<file path="src/rtl/inert_burst_rdr.sv">
// inert_burst_rdr: sequencer for an inertial sensor behind an SPI master.
// After a power-up delay it sends a fixed init command list. After that, each data-ready
// interrupt (or a continuous-mode restart) triggers a burst read of NUM_CH 16-bit channels.
// The channels are published together, with a one-cycle vld pulse.
// A watchdog flags a missing interrupt, and a sticky flag records interrupts that arrive mid-burst.
module inert_burst_rdr #(
    parameter int                     NUM_CH     = 4,
    parameter logic [NUM_CH*8-1:0]    CH_ADDR    = {8'h2C, 8'h2A, 8'h26, 8'h24},
    parameter int                     NUM_INIT   = 4,
    parameter logic [NUM_INIT*16-1:0] INIT_CMDS  = {16'h1460, 16'h1150, 16'h1053, 16'h0D02},
    parameter int                     PWRUP_BITS = 16,
    parameter int                     TO_BITS    = 20
) (
    input  logic                 clk,
    input  logic                 rst_n,
    input  logic                 INT,
    input  logic                 cont_mode,
    input  logic                 clr_flags,
    input  logic                 done,
    input  logic [15:0]          resp,
    output logic                 snd,
    output logic [15:0]          cmd,
    output logic [NUM_CH*16-1:0] data,
    output logic                 vld,
    output logic                 init_done,
    output logic                 stale,
    output logic                 ovr
);

    localparam logic [2:0] INIT_LAST = 3'(NUM_INIT - 1);
    localparam logic [3:0] BYTE_LAST = 4'(2 * NUM_CH - 1);

    typedef enum logic [1:0] {
        ST_PWRUP = 2'd0,
        ST_INIT  = 2'd1,
        ST_WAIT  = 2'd2,
        ST_READ  = 2'd3
    } state_t;

    state_t                  state_q;
    logic [PWRUP_BITS-1:0]   pwr_cnt_q;
    logic [PWRUP_BITS-1:0]   pwr_cnt_d;
    logic [TO_BITS-1:0]      wd_cnt_q;
    logic [2:0]              idx_q;
    logic [3:0]              byte_q;
    logic [NUM_CH*16-1:0]    shadow_q;
    logic [NUM_CH*16-1:0]    shadow_d;
    logic [NUM_CH*16-1:0]    data_q;
    logic                    snd_q;
    logic [15:0]             cmd_q;
    logic                    vld_q;
    logic                    init_done_q;
    logic                    stale_q;
    logic                    ovr_q;
    logic                    int_meta_q;
    logic                    int_sync_q;
    logic                    int_prev_q;
    logic                    int_rise_s;
    logic                    start_s;
    logic [15:0]             init_next_cmd_s;
    logic                    resp_hi_unused_s;

    // Build the read command for burst byte b: high bit set, then the channel register address.
    // A high byte (odd b) uses the channel's low-byte address plus one.
    function automatic logic [15:0] rd_cmd(input logic [3:0] byte_idx);
        logic [6:0] reg_addr;
        reg_addr = CH_ADDR[8*int'(byte_idx[3:1]) +: 7] + {6'd0, byte_idx[0]};
        return {1'b1, reg_addr, 8'h00};
    endfunction

    // Only the low byte of the SPI read data carries register contents.
    assign resp_hi_unused_s = ^resp[15:8];

    assign int_rise_s      = int_sync_q & ~int_prev_q;
    assign start_s         = int_sync_q | (cont_mode & vld_q);
    assign pwr_cnt_d       = pwr_cnt_q + {{(PWRUP_BITS-1){1'b0}}, 1'b1};
    assign init_next_cmd_s = INIT_CMDS[16*(int'(idx_q) + 1) +: 16];

    // Merge the byte returned by the current transaction into its slot of the burst shadow.
    always_comb begin
        shadow_d = shadow_q;
        if ((state_q == ST_READ) && done) begin
            shadow_d[8*int'(byte_q) +: 8] = resp[7:0];
        end else begin
            shadow_d = shadow_q;
        end
    end

    // Two-flop synchroniser for the asynchronous interrupt, plus a delayed copy for edge detection.
    always_ff @(posedge clk or negedge rst_n) begin
        if (!rst_n) begin
            int_meta_q <= 1'b0;
            int_sync_q <= 1'b0;
            int_prev_q <= 1'b0;
        end else begin
            int_meta_q <= INT;
            int_sync_q <= int_meta_q;
            int_prev_q <= int_sync_q;
        end
    end

    // Overrun flag: set by an interrupt edge during a burst. Set takes priority over clear.
    always_ff @(posedge clk or negedge rst_n) begin
        if (!rst_n) begin
            ovr_q <= 1'b0;
        end else if (int_rise_s && (state_q == ST_READ)) begin
            ovr_q <= 1'b1;
        end else if (clr_flags) begin
            ovr_q <= 1'b0;
        end else begin
            ovr_q <= ovr_q;
        end
    end

    // Main sequencer: power-up delay, init list, wait for trigger, burst read, and the watchdog.
    always_ff @(posedge clk or negedge rst_n) begin
        if (!rst_n) begin
            state_q     <= ST_PWRUP;
            pwr_cnt_q   <= '0;
            wd_cnt_q    <= '0;
            idx_q       <= 3'd0;
            byte_q      <= 4'd0;
            shadow_q    <= '0;
            data_q      <= '0;
            snd_q       <= 1'b0;
            cmd_q       <= 16'h0000;
            vld_q       <= 1'b0;
            init_done_q <= 1'b0;
            stale_q     <= 1'b0;
        end else begin
            snd_q <= 1'b0;
            vld_q <= 1'b0;
            case (state_q)
                ST_PWRUP: begin
                    pwr_cnt_q <= pwr_cnt_d;
                    if (&pwr_cnt_d) begin
                        snd_q   <= 1'b1;
                        cmd_q   <= INIT_CMDS[15:0];
                        idx_q   <= 3'd0;
                        state_q <= ST_INIT;
                    end
                end
                ST_INIT: begin
                    if (done) begin
                        if (idx_q != INIT_LAST) begin
                            idx_q <= idx_q + 3'd1;
                            snd_q <= 1'b1;
                            cmd_q <= init_next_cmd_s;
                        end else begin
                            init_done_q <= 1'b1;
                            wd_cnt_q    <= '0;
                            state_q     <= ST_WAIT;
                        end
                    end
                end
                ST_WAIT: begin
                    if (start_s) begin
                        snd_q    <= 1'b1;
                        cmd_q    <= rd_cmd(4'd0);
                        byte_q   <= 4'd0;
                        wd_cnt_q <= '0;
                        state_q  <= ST_READ;
                    end else if (&wd_cnt_q) begin
                        stale_q  <= 1'b1;
                        wd_cnt_q <= '0;
                    end else begin
                        wd_cnt_q <= wd_cnt_q + {{(TO_BITS-1){1'b0}}, 1'b1};
                    end
                end
                ST_READ: begin
                    wd_cnt_q <= '0;
                    if (done) begin
                        shadow_q <= shadow_d;
                        if (byte_q != BYTE_LAST) begin
                            byte_q <= byte_q + 4'd1;
                            snd_q  <= 1'b1;
                            cmd_q  <= rd_cmd(byte_q + 4'd1);
                        end else begin
                            data_q  <= shadow_d;
                            vld_q   <= 1'b1;
                            stale_q <= 1'b0;
                            state_q <= ST_WAIT;
                        end
                    end
                end
                default: begin
                    state_q <= ST_PWRUP;
                end
            endcase
        end
    end

    assign snd       = snd_q;
    assign cmd       = cmd_q;
    assign data      = data_q;
    assign vld       = vld_q;
    assign init_done = init_done_q;
    assign stale     = stale_q;
    assign ovr       = ovr_q;

endmodule
</file>
<file path="config.mk">
export PLATFORM = asap7
export DESIGN_NAME = inert_burst_rdr
export DESIGN_NICKNAME = d
export VERILOG_FILES = /design/src/rtl/inert_burst_rdr.sv
export SDC_FILE = /design/constraint.sdc
export NUM_CORES = 1
export LEC_CHECK = 0
export BUFFER_PORTS_ARGS = -buffer_cell BUFx4_ASAP7_75t_R
export CORE_ASPECT_RATIO = 2
export CORE_UTILIZATION = 52
export CORNER = WC
export CTS_CLUSTER_DIAMETER = 25
export CTS_CLUSTER_SIZE = 30
export DETAILED_ROUTE_END_ITERATION = 10
export PLACE_DENSITY = 0.84
export SYNTH_ARGS = -nofsm -noshare
export SYNTH_HDL_FRONTEND = slang
export SYNTH_SLANG_ARGS = --single-unit
</file>
<file path="constraint.sdc">
# times in ps, capacitances in fF
create_clock -name clk -period 1270 [get_ports clk]
set_input_delay 190.5 -clock clk [delete_from_list [all_inputs] [get_ports clk]]
set_output_delay 190.5 -clock clk [all_outputs]
set_load 1 [all_outputs]
</file>
==> impl_results.md, run 1 <==
* DRT Pass-1 Iters at 4
* Critical Path Fanout Max at 20
* FF+latch count, synth at 183
* Root buffer cell: BUFx8
* Crit Path Class: reg2reg
* First-pass GRT wire length at 3.695 mm
* WL/cell at 1.815 um
* Grt ovf at 0
* PwrDens at 3791 nW/um2
* I/O pin count at 107
* Reg clk slew, reported paths at 20 ps
* Hold_buf cts at 0
* Worst IR Drop VDD at 2772 uV
* DRT iter0 DRCs at 192
* Routed Antenna Nets at 0
* Die height at between 20 and 25 um
* PortBufs at 94
* Final WS setup at between 500 and 600 ps
* Share of layout cells above drive strength 1 at 27.16%
* Final core utilization at a little under two thirds
* Fin Setup TNS at 0 ps
* Max-cap violations at 0
* Worst-Skew Late Latency at 116 ps
* DR DRC count at 0
* Worst Setup Start Kind: flop
* DR vias/cell at 6.460
* # Post-CTS Setup Buffers at 0
* Status: finished clean
* Min-delay worst type: reg2reg
* Final RePlAce weighted congestion at 0.5327
* FF+latch area at 69.37 um2
* Setup slack at placement at approximately 600 ps
* Average size of a mapped cell at ~0.15 um2
* Critical Path End Type: flop
* Starting Density at 52.59%
* H-tree depth at 4
* Async SR Flop Fraction at 100.0%
* Post_cts resized at 0
* Die width at 12.98 um
* Max transition margin at 8.873%
* Layout fillers at 1111
* Pwr Total at between 500 and 600 uW
* Ratio of final minimum period to clock period at 54.08%
* Number of antenna diodes at 0
* Cts bufs inserted at 17
* Clock Tree Buf Depth at 2
* # rows at 81
* Synthesized cell area at 125.5 um2
* Total Wirelength at 2.273 mm
* Vias in the first global route at 7414
* Actual slew at the worst max-slew pin at 291.6 ps
* Nets at 1099
* Finished Layout Cells at 1252
* Syn Inst Count at about 830
* Largest net degree at the start of global routing at 84
* Hpwl dp at 1.576 mm
* Unrepaired setup endpoints after global routing: no
* Critical Path AT at 788 ps
* Clock Sinks at 183
* Final setup vio count at 0
* Post-synth top flop: DFFASRHQNx1
* Yosys cell types at 33
* Lkg Pwr at 1414 nW
* Synth warn at 1
* Hold Fails Final Rpt at 0
* Sequential share of the synthesized area at 55.29%
* Final count of pins violating max slew at 0
* Core ar. at 238.6 um2
* Max frequency at 1456 MHz
* Die area at 311.2 um2
* Placed instance count at 1220
* Routed vias at a little over 8k
* Req. time, crit path at 1371 ps
* Clock tree from TritonCTS: done
* Area of the multi-input gates at 45.96 um2
* Final min period at 686.8 ps
* GRT Overall Usage at 9.085%
* Clk_skew at 12.16 ps
* Area grow syn2layout at 20.52%
-- flip-flops by register name, indices dropped and copies added (netlist names) --
register,count
pwr_cnt_q,16
vld,1
stale,1
int_prev_q,1
data,64
ovr,1
state_q,2
snd,1
init_done,1
shadow_q,56
cmd,10
idx_q,3
int_sync_q,1
wd_cnt_q,20
int_meta_q,1
byte_q,4
-- area by class of cell --
| cell class | count | share of cell area, % |
|---|---|---|
| Clock buffer | 23 | 4.194 |
| Clock inverter | 9 | 0.5014 |
| Inverter | 130 | 3.789 |
| Multi-Input combinational cell | 459 | 30.39 |
| Sequential cell | 183 | 45.88 |
| Tap cell | 162 | 3.124 |
| Tie cell | 187 | 5.409 |
| Timing Repair Buffer | 99 | 6.711 |
-- where the power goes --
| part | internal (mW) | switching [mW] | total, mW | leakage [nW] |
|---|---|---|---|---|
| sequential | 0.192 | 0.0284 | 0.221 | 438 |
| clock | 0.0855 | 0.0533 | 0.139 | 149 |
| combinational | 0.116 | 0.0961 | 0.213 | 827 |
-- worst max-delay path, stage by stage, from the launching register on --
cell	delay (ps)
DFFASRHQNx1	181
NOR2x1	99
AND3x1	51
AO221x1	65
NOR2x1	80
OAI21x1	105
OA33x2	90
-- metrics by stage --
step                      area [um2]  hold WS (ps)
after detailed placement       144.1         70.50
final                          151.2         70.31
after CTS                      151.2         70.47
after global placement         144.1         67.69
after global routing           151.2         75.27
after floorplan                133.6         67.23
-- routing by layer --
metal	track usage (%)	up-vias	share of wire [%]	routed length, um
M6	0	0	0	0
M1	-	2987	-	-
M2	20.70	4482	34	769
M4	3.568	54	12	274
M7	0	-	0	0
M5	1.762	0	1.5	33
M3	18.70	565	53	1196
-- final timing paths --
path / cells after the start / slack, ps / from / end
max in group asynchronous: 2 / 953 / rst_n / cmd[8]$_DFFE_PN0P_
hold reg to reg: 1 / 70 / int_meta_q$_DFF_PN0_ / int_sync_q$_DFF_PN0_
min in group asynchronous: 1 / 94 / rst_n / data[13]$_DFFE_PN0P_
hold / removal: 1 / 70 / int_meta_q$_DFF_PN0_ / int_sync_q$_DFF_PN0_
setup reg to reg: 6 / 583 / state_q[1]$_DFFE_PN0P_ / idx_q[1]$_DFFE_PN0P_
setup / recovery: 6 / 583 / state_q[1]$_DFFE_PN0P_ / idx_q[1]$_DFFE_PN0P_
-- cells in the final DEF, fill, tap and decap left out, drive strengths merged, types with 4 or more instances in the layout --
cell,instances
AO21,43
XOR2,12
TIELO,4
NOR2,27
DFFASRHQN,183
OR5,7
AOI21,8
OR3,17
OR4,29
XNOR2,7
OA21,89
BUF,122
NAND2,93
OAI21,19
NOR3,4
INV,139
AND4,7
AND5,5
TIEHI,183
AND2,25
OA211,9
OR2,16
AND3,31
-- kinds of logic after synthesis --
group | after synthesis | share of synthesized area, %
flip-flops | 183 | 55.29
AND/OR/NAND/NOR | 261 | 19.13
XOR/XNOR | 19 | 2.429
buffers and inverters | 185 | 8.007
AO/OA/AOI/OAI | 179 | 15.07
other | 2 | 0.06973
-- cell usage after synthesis, types with 3 or more instances --
library cell | n | area, um2
BUFx2 | 50 | 3.645
OR4x1 | 29 | 2.960
BUFx6f | 4 | 0.5832
AND4x1 | 7 | 0.7144
XOR2x2 | 12 | 1.925
AND5x1 | 5 | 0.5832
AND2x2 | 25 | 2.187
AOI21x1 | 8 | 0.9331
OA211x2 | 9 | 1.050
OAI21x1 | 19 | 2.216
NAND2x1 | 93 | 8.136
NOR2x1 | 27 | 2.362
AND3x1 | 31 | 2.712
OR5x1 | 7 | 0.8165
OR2x2 | 16 | 1.400
INVx1 | 129 | 5.642
XNOR2x2 | 7 | 1.123
DFFASRHQNx1 | 183 | 69.37
OA21x2 | 89 | 9.083
OA31x2 | 3 | 0.6561
AO21x1 | 43 | 3.762
OR3x1 | 17 | 1.487
NOR3x1 | 4 | 0.6415
No activity file was read; power rests on OpenSTA's default activity.
==> run 2, diff against run 1 <==
Clock period 1270 ps to 710 ps, I/O delays scaled along.
==> impl_results.md, run 2 (synthesis gave the netlist of run 1 again) <==
* Status: finished clean
* Critical Path AT at 747 ps (-40 ps)
* Crit Path Class: reg2reg
* Final setup vio count at 0 (unchanged)
* Share of layout cells above drive strength 1 at 27.36% (+0.20 points)
* Clock Sinks at 183 (unchanged)
* Placed Area at 144.3 um2 (+0.15%)
* Number of antenna diodes at 0 (unchanged)
* Layout fillers at 1121 (+0.90%)
* Die area at 311.2 um2 (unchanged)
* Unrepaired setup endpoints after global routing: no
* Area grow syn2layout at 20.92%
* Fin Setup TNS at 0 ps (unchanged)
* Root buffer cell: BUFx8
* Lkg Pwr at 1421 nW (+0.48%)
* Comb pwr share at 36.6% (-0.6 points)
* Final count of pins violating max slew at 0 (unchanged)
* WL/cell at 1.791 um (-1.3%)
* H-tree depth at 4 (unchanged)
* Max transition margin at 23.60% (+15 points)
* Hold_buf cts at 0 (unchanged)
* Hold Fails Final Rpt at 0 (unchanged)
* Clk_skew at 15.08 ps (+2.918 ps)
* Req. time, crit path at 810 ps (-561 ps)
* Reg clk slew, reported paths at 21 ps (about the same)
* R2r worst-path depth at 6 (unchanged)
* PortBufs at 94 (unchanged)
* P_sw at 322.0 uW (+81%)
* DRT iter0 DRCs at 176 (-8.3%)
* Ratio of final minimum period to clock period at 91.13% (+37 points)
* Most frequent cells in the layout: DFFASRHQNx1 (183), TIEHIx1 (183), INVx1 (129)
* Die height at 23.97 um (unchanged)
* Post_cts resized at 0 (unchanged)
* GRT Overall Usage at 8.984% (-0.10 points)
* # rows at 81 (unchanged)
* Largest register FFs at 64 (unchanged)
* Nets at 1102 (+0.27%)
* Final RePlAce weighted congestion at 0.5283 (-0.83%)
* Min-delay worst type: in2async
* Cts bufs inserted at 17 (unchanged)
* Die width at 12.98 um (unchanged)
* Sequential share of power at 38.8% (+0.2 points)
* Total Wirelength at 2.248 mm (-1.1%)
* Largest net degree at the start of global routing at 86 (+2.4%)
* Final WS setup at 62.99 ps (-520.2 ps)
* Final instance area at 151.7 um2 (+0.33%)
* Clock Tree Buf Depth at 2 (unchanged)
* Routed Antenna Nets at 0 (unchanged)
* P_int at 703.6 uW (+79%)
* I/O pin count at 107 (unchanged)
* DR vias/cell at 6.371 (-1.4%)
* Starting Density at 52.59% (unchanged)
* Clock power frac at 24.6% (+0.4 points)
* Actual slew at the worst max-slew pin at 244.5 ps (-47.12 ps)
* Grt ovf at 0 (unchanged)
* First-pass GRT wire length at 3.646 mm (-1.3%)
* Max frequency at 1546 MHz (+6.1%)
* Worst-Skew Late Latency at 122 ps (+6 ps)
* Clock tree from TritonCTS: done
* DR DRC count at 0 (unchanged)
* Setup slack at placement at 86.22 ps (-516.3 ps)
* DRT Pass-1 Iters at 4 (unchanged)
* PwrDens at 6770 nW/um2 (+79%)
* Critical Path End Type: flop
* # Post-CTS Setup Buffers at 0 (unchanged)
* Critical Path Fanout Max at 14 (-30%)
* Routed vias at 7996 (-1.1%)
* Worst IR Drop VDD at 4536 uV (+64%)
* Vias in the first global route at 7376 (-0.51%)
* Sw Share at 31.35% (+0.33 points)
* Core ar. at 238.6 um2 (unchanged)
* Hpwl dp at 1.564 mm (-0.76%)
* Final min period at 647.0 ps (-39.76 ps)
* Worst Setup Start Kind: flop
* Max-cap violations at 0 (unchanged)
[run 2: stage by stage]
step / util [%] / cells / hold WS (ps) / total power [mW]
2_1_floorplan: - / 1014 / 67.23 / 0.6658
3_3_place_gp: 60.50 / 1223 / 67.68 / 0.7711
3_5_place_dp: 60.50 / 1223 / 68.13 / 0.7761
4_1_cts: 63.59 / 1255 / 3.601 / 1.029
5_1_grt: 63.59 / 1255 / 0.4641 / 1.061
6_report: 63.59 / 1255 / 2.250 / 1.027
[run 2: final timing paths]
kind	slack, ps	startpoint	to
worst max-delay path	63	state_q[0]$_DFFE_PN0P_	idx_q[1]$_DFFE_PN0P_
worst min-delay path	2	rst_n	data[10]$_DFFE_PN0P_
worst max register to register	63	state_q[0]$_DFFE_PN0P_	idx_q[1]$_DFFE_PN0P_
worst min register to register	70	int_meta_q$_DFF_PN0_	int_sync_q$_DFF_PN0_
max in group asynchronous	499	rst_n	data[14]$_DFFE_PN0P_
min in group clk	3	INT	int_meta_q$_DFF_PN0_
[run 2: power by group through the flow]
stage / Combinational, mW / Sequential, mW / Clock (mW)
after floorplan: 0.275 / 0.391 / 0
after global placement: 0.370 / 0.401 / 0
after detailed placement: 0.374 / 0.402 / 0
after CTS: 0.377 / 0.399 / 0.253
after global routing: 0.396 / 0.403 / 0.261
final: 0.376 / 0.399 / 0.252
[run 2: cell type report]
type                            count  area [um2]  share of cell area (%)
Sequential cell                   183       69.37                   45.73
Multi-Input combinational cell    459       45.96                   30.29
Timing Repair Buffer              102       10.37                   6.833
Tie cell                          187       8.179                   5.392
Clock buffer                       21       6.124                   4.037
Inverter                          130       5.730                   3.777
Tap cell                          162       4.724                   3.114
Clock inverter                     11       1.254                  0.8265
[run 2: per-layer routing]
metal	share of wire, %	wire [um]	GRT usage, %
M4	12	272	3.088
M2	34	772	21.02
M5	1.6	35	2.003
M3	52	1168	18.21
M7	0	0	0
M6	0	0	0
[run 2: critical path: stages, from the launching register on]
cell         delay, ps
DFFASRHQNx1        145
INVx1               92
AND2x2              58
AO221x1             61
NOR2x1              81
OAI21x1            105
OA33x2              86
==> run 3, diff against run 2 <==
Settings changed: CORE_MARGIN from default to 0.75.
==> impl_results.md, run 3 (synthesis gave the netlist of run 1 again) <==
* Crit Path Class: reg2reg
* Actual slew at the worst max-slew pin at 253.8 ps (+9.266 ps)
* Area of the multi-input gates at 45.96 um2 (unchanged)
* PwrDens at 6749 nW/um2 (-0.30%)
* Layout fillers at 1144 (+2.1%)
* Sequential share of power at 38.7% (about the same)
* DRT iter0 DRCs at 226 (+28%)
* Crit path depth at 6 (unchanged)
* Worst IR Drop VDD at 3102 uV (-32%)
* P_sw at 323.6 uW (+0.50%)
* Min-delay worst type: in2async
* WL M4 at 189 um (-31%)
* CP top delay family: simple AND/OR/NAND/NOR gates
* Sw Share at 31.44% (+0.090 points)
* Finished Layout Cells at 1257 (+0.16%)
* Status: finished clean
* Placed Area at 144.4 um2 (about the same)
* Starting Density at 52.33% (-0.26 points)
* Max transition margin at 20.70% (-2.9 points)
* Max frequency at 1570 MHz (+1.6%)
* Grt ovf at 0 (unchanged)
* WL/cell at 1.855 um (+3.6%)
* Vias in the first global route at 7641 (+3.6%)
* # Post-CTS Setup Buffers at 0 (unchanged)
* Number of antenna diodes at 0 (unchanged)
* Core ar. at 239.7 um2 (+0.50%)
* Clock Sinks at 183 (unchanged)
* M2 global-route usage at 20.87% (-0.15 points)
* Fin Setup TNS at 0 ps (unchanged)
* DRT Pass-1 Iters at 4 (unchanged)
* Die area at 292.9 um2 (-5.9%)
* DR vias/cell at 6.451 (+1.3%)
* Routed vias at 8109 (+1.4%)
* Lkg Pwr at 1421 nW (about the same)
* Final core utilization at 63.61% (about the same)
* Clock power frac at 24.5% (about the same)
* Max-cap violations at 0 (unchanged)
* Crit path largest cell delay at 116 ps (-29 ps)
* Ratio of final minimum period to clock period at 89.71% (-1.4 points)
* Final min period at 636.9 ps (-10.07 ps)
* Worst-Skew Late Latency at 116 ps (-6 ps)
* Placed instance count at 1224 (+0.082%)
* P_int at 704.2 uW (about the same)
* I/O pin count at 107 (unchanged)
* H-tree depth at 4 (unchanged)
* Critical Path Fanout Max at 19 (+5)
* Total Wirelength at 2.332 mm (+3.7%)
* DR DRC count at 0 (unchanged)
* Area grow syn2layout at 21.55%
* Reg clk slew, reported paths at 20 ps (about the same)
* Hold_buf cts at 0 (unchanged)
* R2r worst-path depth at 6 (unchanged)
* FF+latch area at 69.37 um2 (unchanged)
* Global-route track usage on M3 at 22.46% (+4.3 points)
* # rows at 81 (unchanged)
* WP buf/inv at 0 (-1)
* Die height at 23.47 um (-2.1%)
* Routed Antenna Nets at 0 (unchanged)
* Clock Tree Buf Depth at 2 (unchanged)
* Largest register FFs at 64 (unchanged)
* Final RePlAce weighted congestion at 0.5669 (+7.3%)
* GR Util M4 at 2.704% (-0.38 points)
* M3 Routed Length at 1.335 mm (+14%)
* M2 wire length at 743 um (-3.8%)
* Critical Path AT at 736 ps (-11 ps)
* Worst Setup Start Kind: flop
* PortBufs at 94 (unchanged)
* GRT Overall Usage at 10.02% (+1.0 points)
* GR peak layer: M3
* Clock tree from TritonCTS: done
* Final setup vio count at 0 (unchanged)
* CP max-delay cell: DFFASRHQNx1
* Most frequent cells in the layout: DFFASRHQNx1 (183), TIEHIx1 (183), INVx1 (129)
* Die width at 12.48 um (-3.9%)
* Cts bufs inserted at 17 (unchanged)
* Comb pwr share at 36.8% (+0.2 points)
* Root buffer cell: BUFx8
* Final count of pins violating max slew at 0 (unchanged)
* Hold Fails Final Rpt at 0 (unchanged)
* Share of layout cells above drive strength 1 at 27.49% (+0.13 points)
* Largest net degree at the start of global routing at 83 (-3.5%)
* Unrepaired setup endpoints after global routing: no
* Critical Path End Type: flop
* Req. time, crit path at 809 ps (about the same)
* Post_cts resized at 0 (unchanged)
* CP Cell Sequence: OR5x1 > OR5x1 > OR4x1 > OR4x1 > AO21x1 > OA211x2
* Hpwl dp at 1.696 mm (+8.5%)
* First-pass GRT wire length at 3.778 mm (+3.6%)
* Nets at 1104 (+0.18%)
* Final instance area at 152.5 um2 (+0.52%)
* Clk_skew at 12.11 ps (-2.971 ps)
[run 3: power by group through the flow]
stage	clock (mW)	sequential, mW	combinational, mW
floorplan	0	0.391	0.275
global placement	0	0.400	0.372
detailed placement	0	0.401	0.377
CTS	0.254	0.398	0.379
global route	0.262	0.402	0.397
finish	0.252	0.398	0.379
[run 3: path summary, 6_finish.rpt]
path | from | to | slack, ps
hold / removal | rst_n | data[42]$_DFFE_PN0P_ | 17
setup / recovery | wd_cnt_q[6]$_DFFE_PN0P_ | wd_cnt_q[15]$_DFFE_PN0P_ | 73
max in group asynchronous | rst_n | shadow_q[32]$_DFFE_PN0P_ | 485
min in group clk | INT | int_meta_q$_DFF_PN0_ | 31
setup reg to reg | wd_cnt_q[6]$_DFFE_PN0P_ | wd_cnt_q[15]$_DFFE_PN0P_ | 73
hold reg to reg | int_meta_q$_DFF_PN0_ | int_sync_q$_DFF_PN0_ | 74
[run 3: per-stage QoR]
step | power [mW] | setup WS, ps | hold WS [ps]
5_1_grt | 1.061 | 59.67 | 11.97
3_5_place_dp | 0.7776 | 83.60 | 72.85
6_report | 1.029 | 73.06 | 16.54
3_3_place_gp | 0.7718 | 88.77 | 68.42
2_1_floorplan | 0.6658 | 148.4 | 67.23
4_1_cts | 1.031 | 75.52 | 1.745
[run 3: metal layers]
layer / up-vias / part of all wire [%]
M1: 2997 / -
M7: - / 0
M5: 0 / 2.7
M3: 458 / 57
M6: 0 / 0
M4: 76 / 8.1
M2: 4578 / 32
[run 3: cell type report]
cell class | instances | area share (%)
Clock buffer | 22 | 4.073
Inverter | 130 | 3.758
Tie cell | 187 | 5.364
Clock inverter | 10 | 1.205
Multi-Input combinational cell | 459 | 30.14
Sequential cell | 183 | 45.49
Timing Repair Buffer | 104 | 6.874
Tap cell | 162 | 3.098
